$ cat config.mk
export PLATFORM = asap7
export DESIGN_NAME = memory_controller
export DESIGN_NICKNAME = d
export VERILOG_FILES = /design/src/rtl/memory_controller_pkg.sv /design/src/rtl/memory_controller_imem_8x256.sv /design/src/rtl/memory_controller.sv
export SDC_FILE = /design/constraint.sdc
export NUM_CORES = 2
export LEC_CHECK = 0
export BUFFER_PORTS_ARGS = -buffer_cell BUFx2_ASAP7_75t_R
export CAP_MARGIN = 20
export CORE_MARGIN = 1
export CORE_UTILIZATION = 40
export CORNER = BC
export CTS_BUF_LIST = BUFx8_ASAP7_75t_R BUFx16f_ASAP7_75t_R
export CTS_CLUSTER_SIZE = 10
export DETAILED_ROUTE_END_ITERATION = 7
export GPL_ROUTABILITY_DRIVEN = 0
export PLACE_DENSITY = 0.62
export SLEW_MARGIN = 20
export SYNTH_ARGS = -nofsm -noshare
export SYNTH_HDL_FRONTEND = slang
export SYNTH_SLANG_ARGS = --single-unit
$ cat constraint.sdc
# times in ps, capacitances in fF
create_clock -name clk -period 240 [get_ports clk]
set_input_delay 36 -clock clk [delete_from_list [all_inputs] [get_ports clk]]
set_output_delay 36 -clock clk [all_outputs]
set_load 5 [all_outputs]
$ cat src/rtl/memory_controller_pkg.sv
// Shared definitions for the instruction-memory pipeline stage: widths, depth and FSM encodings.
// Every stage uses the same handshake names: DIR/data_in/ack_prev upstream, DOR/data_out/ack_from_next downstream.
package memory_controller_pkg;

  localparam int DATA_W = 8;
  localparam int ADDR_W = 8;
  localparam int DEPTH  = 256;
  localparam int CNT_W  = 4;

  typedef enum logic [1:0] {
    IDLE    = 2'd0,
    READ    = 2'd1,
    RESPOND = 2'd2
  } state_t;

endpackage

$ cat src/rtl/memory_controller_imem_8x256.sv
// 256x8 instruction store: synchronous write, asynchronous read; zero-cycle read latency.
// Has no flow control. The write port always succeeds, and a read on a write edge returns the old word.
module imem_8x256
  import memory_controller_pkg::*;
(
  input  logic              clk,
  input  logic              we,
  input  logic [ADDR_W-1:0] waddr,
  input  logic [DATA_W-1:0] wdata,
  input  logic [ADDR_W-1:0] raddr,
  output logic [DATA_W-1:0] rdata
);

  logic [DATA_W-1:0] mem [DEPTH];

  always_ff @(posedge clk) begin
    if (we) mem[waddr] <= wdata;
  end

  assign rdata = mem[raddr];

endmodule

$ cat src/rtl/memory_controller.sv
// Responder stage that accepts a PC, reads the opcode after READ_LATENCY cycles and offers it downstream.
// The opcode is held on DOR until ack_from_next arrives. DIR is ignored until the stage returns to IDLE.
module memory_controller
  import memory_controller_pkg::*;
#(
  parameter int unsigned READ_LATENCY = 2
) (
  input  logic              clk,
  input  logic              reset,
  input  logic              DIR,
  input  logic [ADDR_W-1:0] data_in,
  output logic              ack_prev,
  output logic              DOR,
  output logic [DATA_W-1:0] data_out,
  input  logic              ack_from_next,
  input  logic              load_en,
  input  logic [ADDR_W-1:0] load_addr,
  input  logic [DATA_W-1:0] load_data,
  output logic [7:0]        reads_done
);

  state_t            state, state_nx;
  logic [CNT_W-1:0]  cnt, cnt_nx;
  logic [ADDR_W-1:0] addr, addr_nx;
  logic              ack_nx, dor_nx;
  logic [DATA_W-1:0] dout_nx, mem_rdata;
  logic [7:0]        reads_nx;

  imem_8x256 u_imem (
    .clk   (clk),
    .we    (load_en),
    .waddr (load_addr),
    .wdata (load_data),
    .raddr (addr),
    .rdata (mem_rdata)
  );

  always_ff @(posedge clk or negedge reset) begin
    if (!reset) begin
      state      <= IDLE;
      cnt        <= '0;
      addr       <= '0;
      ack_prev   <= 1'b0;
      DOR        <= 1'b0;
      data_out   <= '0;
      reads_done <= '0;
    end else begin
      state      <= state_nx;
      cnt        <= cnt_nx;
      addr       <= addr_nx;
      ack_prev   <= ack_nx;
      DOR        <= dor_nx;
      data_out   <= dout_nx;
      reads_done <= reads_nx;
    end
  end

  always_comb begin
    state_nx = state;
    cnt_nx   = cnt;
    addr_nx  = addr;
    ack_nx   = 1'b0;
    dor_nx   = DOR;
    dout_nx  = data_out;
    reads_nx = reads_done;
    case (state)
      IDLE: begin
        if (DIR) begin
          addr_nx  = data_in;
          ack_nx   = 1'b1;
          cnt_nx   = CNT_W'(READ_LATENCY);
          state_nx = READ;
        end
      end
      // DIR is still high on the first READ edge; ignoring it here is the guard cycle.
      READ: begin
        cnt_nx = cnt - CNT_W'(1);
        if (cnt == CNT_W'(1)) begin
          dout_nx  = mem_rdata;
          dor_nx   = 1'b1;
          state_nx = RESPOND;
        end
      end
      RESPOND: begin
        if (ack_from_next) begin
          dor_nx   = 1'b0;
          reads_nx = reads_done + 8'd1;
          state_nx = IDLE;
        end
      end
      default: state_nx = IDLE;
    endcase
  end

endmodule

==> report_table.html <==
<table>
<tr><th>Metric</th><th>Value</th></tr>
<tr><th colspan="2">Status</th></tr>
<tr><td>Result of the run</td><td>complete, but fails checks</td></tr>
<tr><td>Failing checks</td><td>setup timing</td></tr>
<tr><th colspan="2">Power</th></tr>
<tr><td>Power density relative to cell area</td><td>approximately 33,000 nW/um^2</td></tr>
<tr><td>Net switching power</td><td>about 17 mW</td></tr>
<tr><td>Part of the total power dissipated in the clock network</td><td>0.289</td></tr>
<tr><td>Combinational power share</td><td>0.393</td></tr>
<tr><td>Internal power contribution</td><td>about 34 mW</td></tr>
<tr><td>Max VDD drop</td><td>roughly 14,000 uV</td></tr>
<tr><td>Portion of total power attributed to sequential cells</td><td>0.318</td></tr>
<tr><td>Leak</td><td>1020 nW</td></tr>
<tr><td>Switching power share of the total</td><td>0.332</td></tr>
<tr><th colspan="2">Clock tree</th></tr>
<tr><td>Inserted Clock Buffers</td><td>roughly 230</td></tr>
<tr><td>Num Clock Sinks</td><td>between 2,000 and 2,500</td></tr>
<tr><td>Number of buffers between clock root and the deepest sink</td><td>4</td></tr>
<tr><td>Clock Tree Root</td><td>BUFx16f</td></tr>
<tr><td>TritonCTS clock tree</td><td>done</td></tr>
<tr><td>Insertion delay to the later sink of the worst-skew pair</td><td>between 90 and 100 ps</td></tr>
<tr><td>CTS H-Tree Depth</td><td>4</td></tr>
<tr><td>Clock transition at the registers of the reported paths</td><td>around 9.5 ps</td></tr>
<tr><th colspan="2">STA</th></tr>
<tr><td>Clock skew after layout</td><td>roughly 12 ps</td></tr>
<tr><td>Minimum setup slack in the final design</td><td>-112 ps</td></tr>
<tr><td>Highest Clock Rate</td><td>between 2 and 3 GHz</td></tr>
<tr><td>Final min period</td><td>between 300 and 400 ps</td></tr>
<tr><td>Worst slew margin relative to its limit</td><td>0.546</td></tr>
<tr><td>Setup repair after global routing missed its margin</td><td>yes</td></tr>
<tr><td>Final slew viol count</td><td>0</td></tr>
<tr><td>Final clock period utilization by the worst path</td><td>1.47</td></tr>
<tr><td>Final count of negative-setup-slack endpoints</td><td>8</td></tr>
<tr><td>Number of hold-slack violations in the final timing report</td><td>0</td></tr>
<tr><td>Slew of the pin with the lowest slew margin</td><td>around 150 ps</td></tr>
<tr><th colspan="2">Drt</th></tr>
<tr><td>Final routed wire length divided by cell count</td><td>~3.3 um</td></tr>
<tr><td>Remaining antenna violation count</td><td>0</td></tr>
<tr><td>Pre-antenna DRT Iters</td><td>5</td></tr>
<tr><td>Overall routed net length</td><td>38.3 mm</td></tr>
<tr><td>Violation count after the first detailed-route iteration</td><td>between 2,000 and 2,500</td></tr>
<tr><td>Total DRC errors in the routed layout</td><td>0</td></tr>
<tr><td>Total via count in the routed design</td><td>approximately 100,000</td></tr>
<tr><td>Drt via density</td><td>8.49</td></tr>
<tr><th colspan="2">GRT</th></tr>
<tr><td>Global route total overflow</td><td>0</td></tr>
<tr><td>Overall routing resource usage</td><td>0.118</td></tr>
<tr><td>Global-route wire length before repair</td><td>~55 mm</td></tr>
<tr><td>Pin count of the biggest net entering global routing</td><td>64</td></tr>
<tr><td>Via count of the first global-routing pass</td><td>between 80,000 and 90,000</td></tr>
<tr><th colspan="2">Logic synthesis</th></tr>
<tr><td>Area share of the largest cell type after synthesis</td><td>0.426</td></tr>
<tr><td>Ys flop type</td><td>DFFHQNx1</td></tr>
<tr><td>Post-synthesis async set-or-reset flop share</td><td>0.0154</td></tr>
<tr><td>Number of instances in the synthesized netlist</td><td>between 10,000 and 15,000</td></tr>
<tr><td>Yosys cell types</td><td>42</td></tr>
<tr><td>Sequential area share after synthesis</td><td>0.435</td></tr>
<tr><td>Netlist area before placement</td><td>about 1400 sq um</td></tr>
<tr><td>Synthesis warning total</td><td>1</td></tr>
<tr><td>Cells taking the most area after synthesis</td><td>DFFHQNx1, AO21x1, NOR2x1</td></tr>
<tr><td>Mean post-synth cell area</td><td>0.130 sq um</td></tr>
<tr><td>Yosys top cell by area</td><td>DFFHQNx1</td></tr>
<tr><td>Synthesis-stage register bit count</td><td>~2,100</td></tr>
<tr><th colspan="2">Cells and area</th></tr>
<tr><td>Fraction of final layout cells sized beyond drive strength 1</td><td>0.258</td></tr>
<tr><td>Most common cell after layout, fill and taps aside</td><td>AO21x1</td></tr>
<tr><td>Most frequent cells in the layout</td><td>AO21x1, DFFHQNx1, NOR2x1, NAND2x1, OA211x2</td></tr>
<tr><td>Fin nets</td><td>11,100</td></tr>
<tr><td>Layout area overhead</td><td>9.99%</td></tr>
<tr><td>Post-Layout Inst Area</td><td>1540 sq um</td></tr>
<tr><td>Antenna Diode Count</td><td>0</td></tr>
<tr><th colspan="2">Floorplan</th></tr>
<tr><td>Total Die Area</td><td>3740 sq um</td></tr>
<tr><td>I/O pin total</td><td>47</td></tr>
<tr><td>Core Footprint</td><td>around 3500 sq um</td></tr>
<tr><td>Horiz. Die Dim</td><td>between 60 and 70 um</td></tr>
<tr><td>Number of placement rows</td><td>218</td></tr>
<tr><td>Height of the die</td><td>approximately 60 um</td></tr>
<tr><td>Initial core utilization</td><td>0.402</td></tr>
<tr><th colspan="2">Worst hold path</th></tr>
<tr><td>Hold Crit Class</td><td>in -&gt; reg</td></tr>
<tr><th colspan="2">Critical path</th></tr>
<tr><td>Worst Setup Path Type</td><td>reg -&gt; reg</td></tr>
<tr><td>CP required</td><td>326 ps</td></tr>
<tr><td>Maximum fanout count along the critical path</td><td>14</td></tr>
<tr><td>Kind of end point of the critical path</td><td>flip-flop</td></tr>
<tr><td>Startpoint type of the worst setup path</td><td>flip-flop</td></tr>
<tr><td>Worst Path Arrival</td><td>roughly 440 ps</td></tr>
<tr><th colspan="2">Place</th></tr>
<tr><td>Placement Cell Area</td><td>1450 sq um</td></tr>
<tr><td>Number of input and output port buffers inserted</td><td>46</td></tr>
<tr><td>Setup WS pre-CTS</td><td>-95.5 ps</td></tr>
<tr><td>Detailed-placement wirelength estimate</td><td>25.9 mm</td></tr>
<tr><th colspan="2">Job</th></tr>
<tr><td>Max_cap viols</td><td>0</td></tr>
</table>
## state kept, by name (all words and copies together) (netlist names)
name and flops:
cnt 4, state 2, DOR 1, addr 8, u_imem.mem 2048, reads_done 8
data_out 8, ack_prev 1
## worst max-delay path, cell delays in order, from the launching register on
cell and delay (ps):
DFFASRHQNx1 45, BUFx10 23, CKINVDCx16 13, BUFx3 20, BUFx6f 19, BUFx3 23
NAND2x1 8, AO33x2 29, OA33x2 30, AO21x1 21, AO22x1 22, OR3x1 28
OA211x2 31
## path summary, 6_finish.rpt
check,from,endpoint,slack (ps),cells after the start
max,addr[0],data_out[5],-112,12
min,load_data[7],u_imem.mem[76][7],23,5
max reg2reg,addr[0],data_out[5],-112,12
min reg2reg,cnt[3],cnt[3],43,1
max in group asynchronous,reset,cnt[1],161,8
min in group asynchronous,reset,data_out[1],27,7
## layout make-up
class	count	area, sq um
Fill cell	15800	1940
Tie cell	32	1.40
Inverter	405	18.3
Clock buffer	233	74.7
Timing Repair inverter	1	0.117
Sequential cell	2080	609
Clock inverter	21	3.62
Multi-Input combinational cell	7273	697
Tap cell	656	19.1
Timing Repair Buffer	1029	116
## power groups by stage
stage               clock [mW]  sequential, mW  combinational (mW)
detailed placement           0            16.3                19.0
floorplan                    0            16.2                14.8
CTS                       14.5            16.0                19.4
global route              15.0            16.0                20.2
finish                    14.5            16.0                19.7
global placement             0            16.3                19.0
## stage by stage
step / setup TNS (ps) / power [mW] / cells / util / hold WS (ps)
final: -849 / 50.2 / 11700 / 0.443 / 23.2
after global routing: -850 / 51.2 / 11700 / 0.443 / 11.7
after CTS: -724 / 49.9 / 11700 / 0.442 / 0.241
after detailed placement: -1057 / 35.3 / 11400 / 0.416 / 43.7
after global placement: -1049 / 35.2 / 11400 / 0.416 / 42.5
after floorplan: -202 / 31.0 / 10800 / - / 19.1
## cell families after synthesis
group | count (synthesis) | synth area share
AND/OR/NAND/NOR | 3689 | 0.232
AO/OA/AOI/OAI | 3579 | 0.264
flip-flops | 2080 | 0.435
buffers and inverters | 1428 | 0.0687
XOR/XNOR | 5 | 0.000573
other | 1 | 0.0000312
## Yosys cell counts (145+ instances only)
library cell,number
OR2x2,368
DFFHQNx1,2048
AO21x1,2281
AND3x1,145
NOR2x1,2006
NAND2x1,694
INVx1,403
AND2x2,341
OAI21x1,173
AOI211x1,183
BUFx2,905
OA211x2,570
## timing repair
item	CTS	global route
endpoints found under the setup margin	13	9
cloned	2	0
hold endpoints to repair	752	0
hold buffers	90	0
pin swaps	9	14
setup buffers	14	7
resized for setup	53	21
## metal layers
layer  track usage  routed length, um
M3           0.241              18500
M7               0                  2
M5          0.0160                752
M2           0.286              14600
M4          0.0304               4460
M6               0                  3
No activity file was read; power rests on OpenSTA's default activity.
